<file path="src/rtl/mux_nx1_rr_pipe.sv">
// N-to-1 word selector with fixed or round-robin channel choice, feeding a
// one-entry registered output stage with valid/ready back-pressure.
module mux_nx1_rr_pipe #(
   parameter int unsigned WIDTH    = 16,
   parameter int unsigned CHANNELS = 4,
   parameter int unsigned SEL_W    = 2
) (
   input  logic                      clk,
   input  logic                      rst_n,
   input  logic                      mode,
   input  logic [SEL_W-1:0]          sel,
   input  logic [CHANNELS*WIDTH-1:0] in_data,
   input  logic [CHANNELS-1:0]       in_valid,
   output logic [CHANNELS-1:0]       in_ready,
   output logic [WIDTH-1:0]          out_data,
   output logic [SEL_W-1:0]          out_chan,
   output logic                      out_valid,
   input  logic                      out_ready,
   output logic                      sel_err
);

   localparam int unsigned SEL_N = 2**SEL_W;

   logic [SEL_N*WIDTH-1:0] dataPad;
   logic [SEL_N-1:0]       validPad;
   logic [WIDTH-1:0]       chanWord [SEL_N];
   logic [SEL_W-1:0]       lastGrant;
   logic [SEL_W-1:0]       rrCand;
   logic                   rrFound;
   logic [SEL_W-1:0]       candidate;
   logic                   selOk;
   logic                   load;
   logic                   grant;
   logic                   selErrNext;

   // Pad sources out to the full select space so every index is in range.
   assign dataPad  = (SEL_N*WIDTH)'(in_data);
   assign validPad = SEL_N'(in_valid);

   for (genvar g = 0; g < SEL_N; g++) begin : gWord
      assign chanWord[g] = dataPad[g*WIDTH +: WIDTH];
   end

   // Round-robin search starts after the last grant, wrapping modulo CHANNELS.
   always_comb begin
      int unsigned idx;
      rrFound = 1'b0;
      rrCand  = '0;
      idx     = 0;
      for (int unsigned k = 1; k <= CHANNELS; k++) begin
         idx = 32'(lastGrant) + k;
         if (idx >= CHANNELS) idx = idx - CHANNELS;
         if (!rrFound && validPad[SEL_W'(idx)]) begin
            rrFound = 1'b1;
            rrCand  = SEL_W'(idx);
         end
      end
   end

   always_comb begin
      load       = !out_valid || out_ready;
      selOk      = (32'(sel) < CHANNELS);
      candidate  = mode ? rrCand : sel;
      grant      = rst_n && load && (mode ? rrFound : (selOk && validPad[sel]));
      selErrNext = !mode && !selOk && load;
   end

   for (genvar g = 0; g < CHANNELS; g++) begin : gReady
      assign in_ready[g] = grant && (candidate == SEL_W'(g));
   end

   // Output stage and round-robin pointer.
   always_ff @(posedge clk) begin
      if (!rst_n) begin
         out_valid <= 1'b0;
         out_data  <= '0;
         out_chan  <= '0;
         sel_err   <= 1'b0;
         lastGrant <= SEL_W'(CHANNELS - 1);
      end else begin
         sel_err <= selErrNext;
         if (load) begin
            out_valid <= grant;
            if (grant) begin
               out_data <= chanWord[candidate];
               out_chan <= candidate;
            end
         end
         if (grant && mode) lastGrant <= candidate;
      end
   end

endmodule

</file>
<file path="config.mk">
export PLATFORM = asap7
export DESIGN_NAME = mux_nx1_rr_pipe
export DESIGN_NICKNAME = d
export VERILOG_FILES = /design/src/rtl/mux_nx1_rr_pipe.sv
export SDC_FILE = /design/constraint.sdc
export NUM_CORES = 1
export LEC_CHECK = 0
export ABC_AREA = 1
export ABC_CLOCK_PERIOD_IN_PS = 430
export BUFFER_PORTS_ARGS = -buffer_cell BUFx2_ASAP7_75t_R
export CAP_MARGIN = 20
export CORE_MARGIN = 1
export CORE_UTILIZATION = 54
export CORNER = BC
export CTS_BUF_LIST = BUFx4_ASAP7_75t_R BUFx8_ASAP7_75t_R BUFx16f_ASAP7_75t_R
export CTS_CLUSTER_SIZE = 16
export DETAILED_ROUTE_END_ITERATION = 12
export GPL_TIMING_DRIVEN = 0
export PLACE_DENSITY = 0.85
export SETUP_SLACK_MARGIN = 40.0
export SLEW_MARGIN = 40
export SYNTH_ARGS = -nofsm -noshare
export SYNTH_HDL_FRONTEND = slang
export SYNTH_SLANG_ARGS = --single-unit
export TNS_END_PERCENT = 30
</file>
<file path="constraint.sdc">
# times in ps, capacitances in fF
create_clock -name clk -period 430 [get_ports clk]
set_input_delay 21.5 -clock clk [delete_from_list [all_inputs] [get_ports clk]]
set_output_delay 21.5 -clock clk [all_outputs]
set_load 0.5 [all_outputs]
</file>
==> results of run 1 <==
==> cells by family (layout without fill, tap and decap cells) <==
group	count (synthesis)	in the layout	synth area share
compound gates	88	88	0.340
other cells	1	1	0.00145
flops	21	21	0.203
buf+inv	59	164	0.115
simple gates	109	109	0.329
xor+xnor	2	2	0.0111
==> cells in the mapped netlist <==
library cell and instances:
AND3x1 1, TIELOx1 1, OA211x2 1, BUFx6f 4
AOI21x1 30, BUFx4f 1, DFFHQNx1 21, AND2x2 19
BUFx2 7, AO21x1 12, NAND3x1 2, BUFx3 3
OAI21x1 27, INVx2 3, NAND2x1 64, NOR2x1 19
AOI211x1 8, NAND2x2 1, NOR2x2 3, OA21x2 10
XNOR2x1 1, XOR2x2 1, INVx3 1, INVx1 40
==> metal layers <==
layer | wire [um] | track usage
M7 | 0 | 0
M6 | 0 | 0
M5 | 66 | 0.0565
M4 | 57 | 0.0227
M3 | 320 | 0.198
M2 | 236 | 0.200
==> power by group through the flow <==
stage	Clock (W)	Sequential (W)	Combinational, W
finish	0.0000419	0.0000895	0.000159
global route	0.0000444	0.0000899	0.000167
CTS	0.0000426	0.0000895	0.000160
detailed placement	0	0.0000922	0.000158
global placement	0	0.0000921	0.000156
floorplan	0	0.0000918	0.000121
==> worst paths after layout <==
path,start,slack [ps],to,cells after the start
worst max-delay path,lastGrant[0],104,in_ready[3],11
worst min-delay path,in_data[9],0.7,out_data[9],3
worst max register to register,lastGrant[0],159,out_data[12],13
worst min register to register,out_data[2],45,out_data[2],2
==> layout by cell type, fill, tap and decap left out, drive strengths merged <==
| master | instances |
|---|---|
| OA21 | 10 |
| OAI21 | 27 |
| AND2 | 19 |
| AND3 | 1 |
| AO21 | 12 |
| INV | 45 |
| OA211 | 1 |
| BUF | 119 |
| NAND3 | 2 |
| AOI211 | 8 |
| AOI21 | 30 |
| XOR2 | 1 |
| DFFHQN | 21 |
| XNOR2 | 1 |
| TIELO | 1 |
| NAND2 | 65 |
| NOR2 | 22 |
==> worst register-to-register path, stage delays in order (launching register included) <==
cell and delay, ps:
DFFHQNx1 52, BUFx6f 26, NAND2x1 13, AOI21x1 14, NOR2x2 16, INVx2 7, NOR2x1 12, AOI21x1 10
AOI21x1 31, BUFx2 38, AOI21x1 15, NAND2x1 11, NAND2x1 8, AOI21x1 10
==> final cells by class <==
cell class	instances	share of cell area
plain buffers	15	0.0374
clock buffers	3	0.00777
clock inverters	1	0.00148
inverters	44	0.0507
multi-input cells	199	0.520
flip-flops and latches	21	0.155
well taps	54	0.0399
tie cells	1	0.00111
repair buffers	101	0.187
==> sequential cells by signal, summed over array words and instances, names as in the netlist <==
name,count
out_valid,1
out_data,16
lastGrant,2
out_chan,2
==> per-stage QoR <==
step | instances | area, um^2 | hold WS [ps] | total power (W)
5_1_grt | 439 | 39.4 | 0.546 | 0.000301
4_1_cts | 439 | 39.4 | 0.558 | 0.000292
6_report | 439 | 39.4 | 0.713 | 0.000291
3_3_place_gp | 429 | 38.6 | 42.2 | 0.000248
3_5_place_dp | 429 | 38.6 | 42.4 | 0.000251
2_1_floorplan | 280 | 30.1 | 29.8 | 0.000213
==> timing repair <==
action | CTS | global route
setup endpoints to repair | 0 | 0
hold endpoints to repair | 6 | 0
hold buffers | 6 | 0
==> flow_summary.ini, run 1 <==
[status]
status = complete, no violations

[hold_path]
hold_class = input pin to register

[sta]
period_needed_ps = 326
slew_viol_final = 0
finalSetupViolCount = 0
worst_slew_pin_slew_ps = 58.6
fmax_ghz = 3.06
rsz0062_at_grt = false
final.setup_skew_ps = 1.94
max_slew_margin = 0.817
worst_slack_ps = 104
setup_tns_ps = 0
final_hold_viol_count = 0
min_period_over_period = 0.759

[clocking]
cts_tree = built
cts_max_level = 1
clock_sinks = 21
cts.repair.resized = 0
cts.path.max_buffers = 2
path_clk_slew_ps = 17
cts_buffers = 3
clockRootBuffer = BUFx4
postCtsSetupBuffers = 0
clock_latency_ps = 39

[worst_setup_path]
max_stage_delay_ps = 52
cp_top_family = buffers and inverters
crit_chain = BUFx6f, OAI21x1, NOR2x2, NAND2x1, OA21x2, OAI21x1, INVx1, BUFx3, BUFx2, AND3x1, BUFx2
arrival_ps = 305
required_ps = 409
path_max_fanout = 10
cpMaxStageDelayCell = DFFHQNx1
crit_buf_inv = 5
crit_type = register to output pin
cp-end-kind = output pin
critPathLaunchType = register

[pwr]
p_sw_w = 0.000120
pwr_density_cell_mw_per_mm2 = 7370
p_seq_frac = 0.308
p_leak_nw = 22.9
peakVddDrop_mv = 2.51
p_sw_frac = 0.412
p_int_w = 0.000171
pwr-share-comb = 0.548
clock_power_share = 0.144

[drt]
avgViaCountPerCell = 5.80
drt_iter0_drc = 12
vias = 2548
drt_pre_antenna_iters = 3
drc = 0
wl_per_cell_um = 1.55
totalWireLength_um = 681
drtAntennaViolNets = 0

[synth]
ys_seq_area_frac = 0.203
ys_seq_elements = 21
ys_types = 24
syn-mean-instance-area_um2 = 0.108
ys_top_cells_by_area = DFFHQNx1, NAND2x1, AOI21x1
syn-instance-count = 280
yosysTopAreaCellShare = 0.203
netlist_area_um2 = 30.1
synth.net_count = 354
yosysWarnings = 1
synth_area_leader_cell = DFFHQNx1

[floorplanning]
start_util = 0.559
die_area_um2 = 89.6
die_h_um = 9.47
core_um2 = 53.9
die_x_um = 9.47
fp-row-count = 27
io_pins = 98

[place]
dp_hpwl_um = 575
portBuffers = 95
gp_congestion = 0.520
pre_cts_slack_ps = 150

[grt]
grt-ovfl-total = 0
grt_pass1_wl_mm = 1.13
grt_usage = 0.0979
grt_max_degree = 13
grt_pass1_vias = 2674

[final_layout]
regArea_um2 = 6.12
multiInputGateArea_um2 = 20.5
n_antenna_cell = 0
fill_cells = 326
layout-drive-gt1-share = 0.413
synthToLayoutAreaGrowth_pct = 30.9
nNetsFinal = 460
finalCoreUtilization = 0.731

[job]
max_cap_viol_count = 0
(Power assumes the default switching activity.)
==> run 2: changes to the inputs <==
--- a/config.mk
+++ b/config.mk
@@ -5,18 +5,18 @@
 export SDC_FILE = /design/constraint.sdc
 export NUM_CORES = 1
 export LEC_CHECK = 0
-export ABC_AREA = 1
-export ABC_CLOCK_PERIOD_IN_PS = 430
+export ABC_AREA = 0
+export ABC_CLOCK_PERIOD_IN_PS = 270
 export BUFFER_PORTS_ARGS = -buffer_cell BUFx2_ASAP7_75t_R
 export CAP_MARGIN = 20
 export CORE_MARGIN = 1
-export CORE_UTILIZATION = 54
+export CORE_UTILIZATION = 43
 export CORNER = BC
 export CTS_BUF_LIST = BUFx4_ASAP7_75t_R BUFx8_ASAP7_75t_R BUFx16f_ASAP7_75t_R
 export CTS_CLUSTER_SIZE = 16
 export DETAILED_ROUTE_END_ITERATION = 12
 export GPL_TIMING_DRIVEN = 0
-export PLACE_DENSITY = 0.85
+export PLACE_DENSITY = 0.75
 export SETUP_SLACK_MARGIN = 40.0
 export SLEW_MARGIN = 40
 export SYNTH_ARGS = -nofsm -noshare
==> constraint.sdc (replaced) <==
# times in ps, capacitances in fF
create_clock -name clk -period 270 [get_ports clk]
set_input_delay 13.5 -clock clk [delete_from_list [all_inputs] [get_ports clk]]
set_output_delay 13.5 -clock clk [all_outputs]
set_load 0.5 [all_outputs]
==> flow_summary.ini, run 2 <==
[sta]
period_needed_ps = 252
setup_tns_ps = 0
finalSetupViolCount = 0
fmax_ghz = 3.97
max_slew_margin = 0.844
final_hold_viol_count = 0
worst_slew_pin_slew_ps = 49.9
rsz0062_at_grt = true
final.setup_skew_ps = 1.71
slew_viol_final = 0
worst_slack_ps = 17.8
min_period_over_period = 0.934

[clocking]
cts_tree = built
path_clk_slew_ps = 18
clock_latency_ps = 39
clockRootBuffer = BUFx4
cts.path.max_buffers = 2
cts_buffers = 3
cts_max_level = 1
clock_sinks = 21

[floorplanning]
io_pins = 98
die_area_um2 = 94.6
core_um2 = 58.0
die_x_um = 9.73
die_h_um = 9.73
start_util = 0.443
fp-row-count = 28

[worst_setup_path]
max_stage_delay_ps = 36
reg2reg_setup_slack_ps = 52
crit_chain = BUFx3, OR5x1, OA211x2, AO32x1, NOR2x2, BUFx6f, AND2x2, BUFx2
arrival_ps = 239
required_ps = 257
cp-end-kind = output pin
crit_type = register to output pin
reg2reg_depth = 8
rr_startpoint = lastGrant[1]
critPathLaunchType = register
cpMaxStageDelayCell = DFFHQNx1
path_max_fanout = 5
timing.rr.end = out_data[7]

[final_layout]
most-common-layout-cells = BUFx2, OA211x2, INVx1
regMostFlops = out_data
n_antenna_cell = 0
synthToLayoutAreaGrowth_pct = 38.0
largest_reg_flops = 16
layout-drive-gt1-share = 0.596
largestRegisters = out_data: 16 flops, lastGrant: 2 flops, out_chan: 2 flops
nNetsFinal = 404
final_common_cell = BUFx2

[pwr]
pwr_density_cell_mw_per_mm2 = 12000
p_leak_nw = 20.7
peakVddDrop_mv = 2.53

[synth]
syn-instance-count = 222
ys_types = 29
netlist_area_um2 = 25.7
yosysMostFrequentCell = OA211x2
ys_top_cells_by_area = DFFHQNx1, OA211x2, AO21x1
yosysTopAreaCellShare = 0.239
synth-async-reset-ratio = 0
synthTopCellsByCount = OA211x2, INVx1, AO21x1
ys_dominant_reg_cell = DFFHQNx1
ys_seq_elements = 21
yosysWarnings = 1
ys_seq_area_frac = 0.239
synth_area_leader_cell = DFFHQNx1
synth.net_count = 296
syn-mean-instance-area_um2 = 0.116

[grt]
grtUsagem4 = 0.0207
grt_use_m2 = 0.194
grt-ovfl-total = 0
grt_pass1_wl_mm = 1.14
grt_usage = 0.0922
grt_max_degree = 12
grt_busiest_layer = M2
grt_pass1_vias = 2566
m3_usage = 0.168

[drt]
totalWireLength_um = 717
drtAntennaViolNets = 0
m4_length_um = 59
m2_length_um = 257
drc = 0
avgViaCountPerCell = 6.83
wl_per_cell_um = 1.86
drt_pre_antenna_iters = 4
drt_iter0_drc = 71
vias = 2630
dr_wl_m3_um = 312

[place]
dp_hpwl_um = 571
gp_congestion = 0.526
portBuffers = 94
pre_cts_slack_ps = 50.6

[hold_path]
min_from = in_data[11]
hold_class = input pin to register
min_to = out_data[11]
min_delay_path_depth = 3

[status]
status = complete, no violations

[job]
max_cap_viol_count = 0
[run 2: layer usage]
metal	vias to the layer above	share of wire
M1	1028	-
M2	1316	0.36
M3	193	0.44
M4	93	0.082
M5	0	0.12
M6	0	0
M7	-	0
[run 2: worst max-delay path, delay by kind of cell (launching register included)]
| family | cells | cell delay [ps] |
|---|---|---|
| and+or+nand+nor | 3 | 55 |
| AOI/OAI and AO/OA | 2 | 59 |
| DFF | 1 | 36 |
| buffers and inverters | 3 | 46 |
[run 2: logic make-up (layout without fill, tap and decap cells)]
kind of cell,count (synthesis),after routing,synth area share
other cells,1,1,0.00170
simple gates,56,56,0.198
flops,21,21,0.239
compound gates,96,96,0.441
buf+inv,48,155,0.120
[run 2: how the worst max path moves through the flow]
stage,slack [ps],end,start,depth (start not counted)
final,18,in_ready[3],lastGrant[1],8
after global routing,13,in_ready[3],lastGrant[1],8
after CTS,16,in_ready[2],lastGrant[1],8
after detailed placement,51,in_ready[3],lastGrant[0],9
after global placement,51,in_ready[3],lastGrant[0],9
after floorplan,63,out_data[1],lastGrant[0],8
[run 2: area by class of cell]
| class | count | area (um^2) |
|---|---|---|
| inverters | 26 | 1.17 |
| multi-input cells | 152 | 16.4 |
| fillers | 343 | 22.5 |
| plain buffers | 22 | 2.01 |
| repair buffers | 103 | 7.63 |
| clock buffers | 4 | 0.408 |
| flip-flops and latches | 21 | 6.12 |
| well taps | 56 | 1.63 |
| tie cells | 1 | 0.0437 |
[run 2: power by group]
group | total [W] | internal [W] | switching, W
Combinational | 0.000203 | 0.000115 | 0.0000878
Sequential | 0.000151 | 0.000145 | 0.00000521
Clock | 0.0000732 | 0.0000355 | 0.0000377
Total | 0.000427 | 0.000296 | 0.000131
[run 2: timing repair]
action | CTS | global route
resized for setup | 3 | 1
setup endpoints to repair | 4 | 4
hold buffers | 1 | 0
setup buffers | 6 | 2
pin swaps | 1 | 1
hold endpoints to repair | 1 | 0
[run 2: stage by stage]
stage	util	cells	hold WS [ps]	cell area [um^2]	total power [W]
floorplan	-	222	21.9	25.7	0.000292
global placement	0.589	372	35.5	34.2	0.000349
detailed placement	0.589	372	35.4	34.2	0.000350
CTS	0.608	383	0.988	35.2	0.000426
global route	0.611	385	0.314	35.4	0.000442
finish	0.611	385	1.15	35.4	0.000427
==> run 3: changes to the inputs <==
--- a/config.mk
+++ b/config.mk
@@ -5,18 +5,18 @@
 export SDC_FILE = /design/constraint.sdc
 export NUM_CORES = 1
 export LEC_CHECK = 0
-export ABC_AREA = 0
+export ABC_AREA = 1
 export ABC_CLOCK_PERIOD_IN_PS = 270
 export BUFFER_PORTS_ARGS = -buffer_cell BUFx2_ASAP7_75t_R
 export CAP_MARGIN = 20
-export CORE_MARGIN = 1
-export CORE_UTILIZATION = 43
+export CORE_MARGIN = 1.2
+export CORE_UTILIZATION = 45
 export CORNER = BC
 export CTS_BUF_LIST = BUFx4_ASAP7_75t_R BUFx8_ASAP7_75t_R BUFx16f_ASAP7_75t_R
 export CTS_CLUSTER_SIZE = 16
 export DETAILED_ROUTE_END_ITERATION = 12
 export GPL_TIMING_DRIVEN = 0
-export PLACE_DENSITY = 0.75
+export PLACE_DENSITY = 0.78
 export SETUP_SLACK_MARGIN = 40.0
 export SLEW_MARGIN = 40
 export SYNTH_ARGS = -nofsm -noshare
==> flow_summary.ini, run 3 (synthesis gave the netlist of run 1 again) <==
[status]
status = finished with violations
violations = hold timing, setup timing

[sta]
worst_slew_pin_slew_ps = 59.5
final.setup_skew_ps = 2.36
rsz0062_at_grt = true
period_needed_ps = 286
final_hold_viol_count = 2
finalSetupViolCount = 4
max_slew_margin = 0.814
slew_viol_final = 0
fmax_ghz = 3.50
finalHoldWorstSlack_ps = -0.0718
min_period_over_period = 1.06
worst_slack_ps = -15.9

[final_layout]
finalCoreUtilization = 0.697
layout-drive-gt1-share = 0.487
regMostFlops = out_data
most-common-layout-cells = BUFx2, NAND2x1, INVx1
synthToLayoutAreaGrowth_pct = 46.8
final_common_cell = BUFx2
nNetsFinal = 510
fill_cells = 361
largest_reg_flops = 16
largestRegisters = out_data: 16 flops, lastGrant: 2 flops, out_chan: 2 flops
n_antenna_cell = 0

[clocking]
cts_buffers = 3
clock_latency_ps = 40
cts_max_level = 1
path_clk_slew_ps = 20
clockRootBuffer = BUFx4
cts_tree = built
cts.path.max_buffers = 2
clock_sinks = 21

[place]
gp_congestion = 0.530
pre_cts_slack_ps = -2.36
portBuffers = 95
dp_hpwl_um = 606

[pwr]
peakVddDrop_mv = 3.35
pwr_density_cell_mw_per_mm2 = 11500
p_leak_nw = 26.6

[drt]
vias = 2845
totalWireLength_um = 798
drt_pre_antenna_iters = 4
drt_iter0_drc = 24
drc = 0
drtAntennaViolNets = 0
avgViaCountPerCell = 5.77
wl_per_cell_um = 1.62

[floorplanning]
die_area_um2 = 112
die_h_um = 10.6
start_util = 0.475
core_um2 = 63.4
io_pins = 98
die_x_um = 10.6
fp-row-count = 29

[worst_setup_path]
required_ps = 257
arrival_ps = 272
path_max_fanout = 5
critPathLaunchType = register
crit_type = register to output pin
cp-end-kind = output pin

[grt]
grt_pass1_vias = 2947
grt_max_degree = 13
grt_pass1_wl_mm = 1.27
grt_usage = 0.0879
grt-ovfl-total = 0

[hold_path]
hold_class = input pin to register

[job]
max_cap_viol_count = 0
run 3: cell count changes in the layout (fill, tap and decap cells not counted), sizes merged, moves of 17 or more:
| cell | previous run | this run |
|---|---|---|
| AND3 | 18 | 1 |
| NAND2 | 5 | 65 |
| INV | 26 | 45 |
| OAI21 | 7 | 27 |
| BUF | 129 | 169 |
| OA211 | 28 | 1 |
| AOI21 | 2 | 30 |
run 3: stage by stage:
step | cells | power (W) | TNS [ps] | area, um^2 | hold WS, ps
detailed placement | 433 | 0.000400 | -6.81 | 38.8 | 34.6
global placement | 433 | 0.000397 | -1.19 | 38.8 | 34.1
global route | 493 | 0.000528 | -170 | 44.2 | 0.0719
CTS | 488 | 0.000505 | -37.6 | 43.8 | 0.116
floorplan | 280 | 0.000339 | 0 | 30.1 | 21.8
finish | 493 | 0.000510 | -43.5 | 44.2 | -0.0718
run 3: power by group:
group	leakage, nW	internal (W)	total, W	switching [W]
Clock	0.261	0.0000281	0.0000679	0.0000398
Combinational	23.0	0.000143	0.000299	0.000157
Sequential	3.35	0.000136	0.000143	0.00000685
Total	26.6	0.000307	0.000510	0.000203
run 3: area by class of cell:
type                            count  area [um^2]  area share
Clock inverter                      1       0.0583     0.00132
Clock buffer                        3        0.306     0.00692
Sequential cell                    21         6.14       0.139
Tie cell                            1       0.0437    0.000989
Buffer                             15         1.95      0.0442
Tap cell                           58         1.69      0.0382
Inverter                           44         2.01      0.0455
Timing Repair Buffer              151         11.5       0.259
Multi-Input combinational cell    199         20.5       0.465
run 3: worst paths after layout:
kind                            slack, ps         start  cells past startpoint           end
worst max register to register        0.3  lastGrant[0]                     15  out_data[12]
worst min register to register         46  out_data[12]                      2  out_data[12]
worst min-delay path                -0.07   in_data[11]                      5  out_data[11]
worst max-delay path                  -16  lastGrant[0]                     14   in_ready[0]
run 3: metal layers:
layer,vias up,routed length [um],global-route usage
M1,1186,-,-
M2,1439,283,0.176
M3,158,392,0.184
M4,62,50,0.0160
M5,0,71,0.0493
M6,0,0,0
M7,-,0,0
run 3: what timing repair did:
| item | in CTS | in global routing |
|---|---|---|
| pin swaps | 7 | 3 |
| setup endpoints to repair | 25 | 24 |
| endpoints found under the hold margin | 13 | 0 |
| hold buffers | 32 | 0 |
| setup buffers | 18 | 5 |
| gates resized for setup | 18 | 0 |
| cloned | 1 | 0 |
run 3: critical path, cell delays in order, from the launching register on:
cell	delay [ps]
DFFHQNx2	54
BUFx6f	20
BUFx6f	13
XNOR2x1	14
NAND2x1	16
BUFx3	16
NAND2x1	6
NAND2x1	11
INVx1	9
NAND2x1	9
OAI21x1	14
BUFx6f	17
NAND2x2	9
NOR2x1	8
BUFx3	13
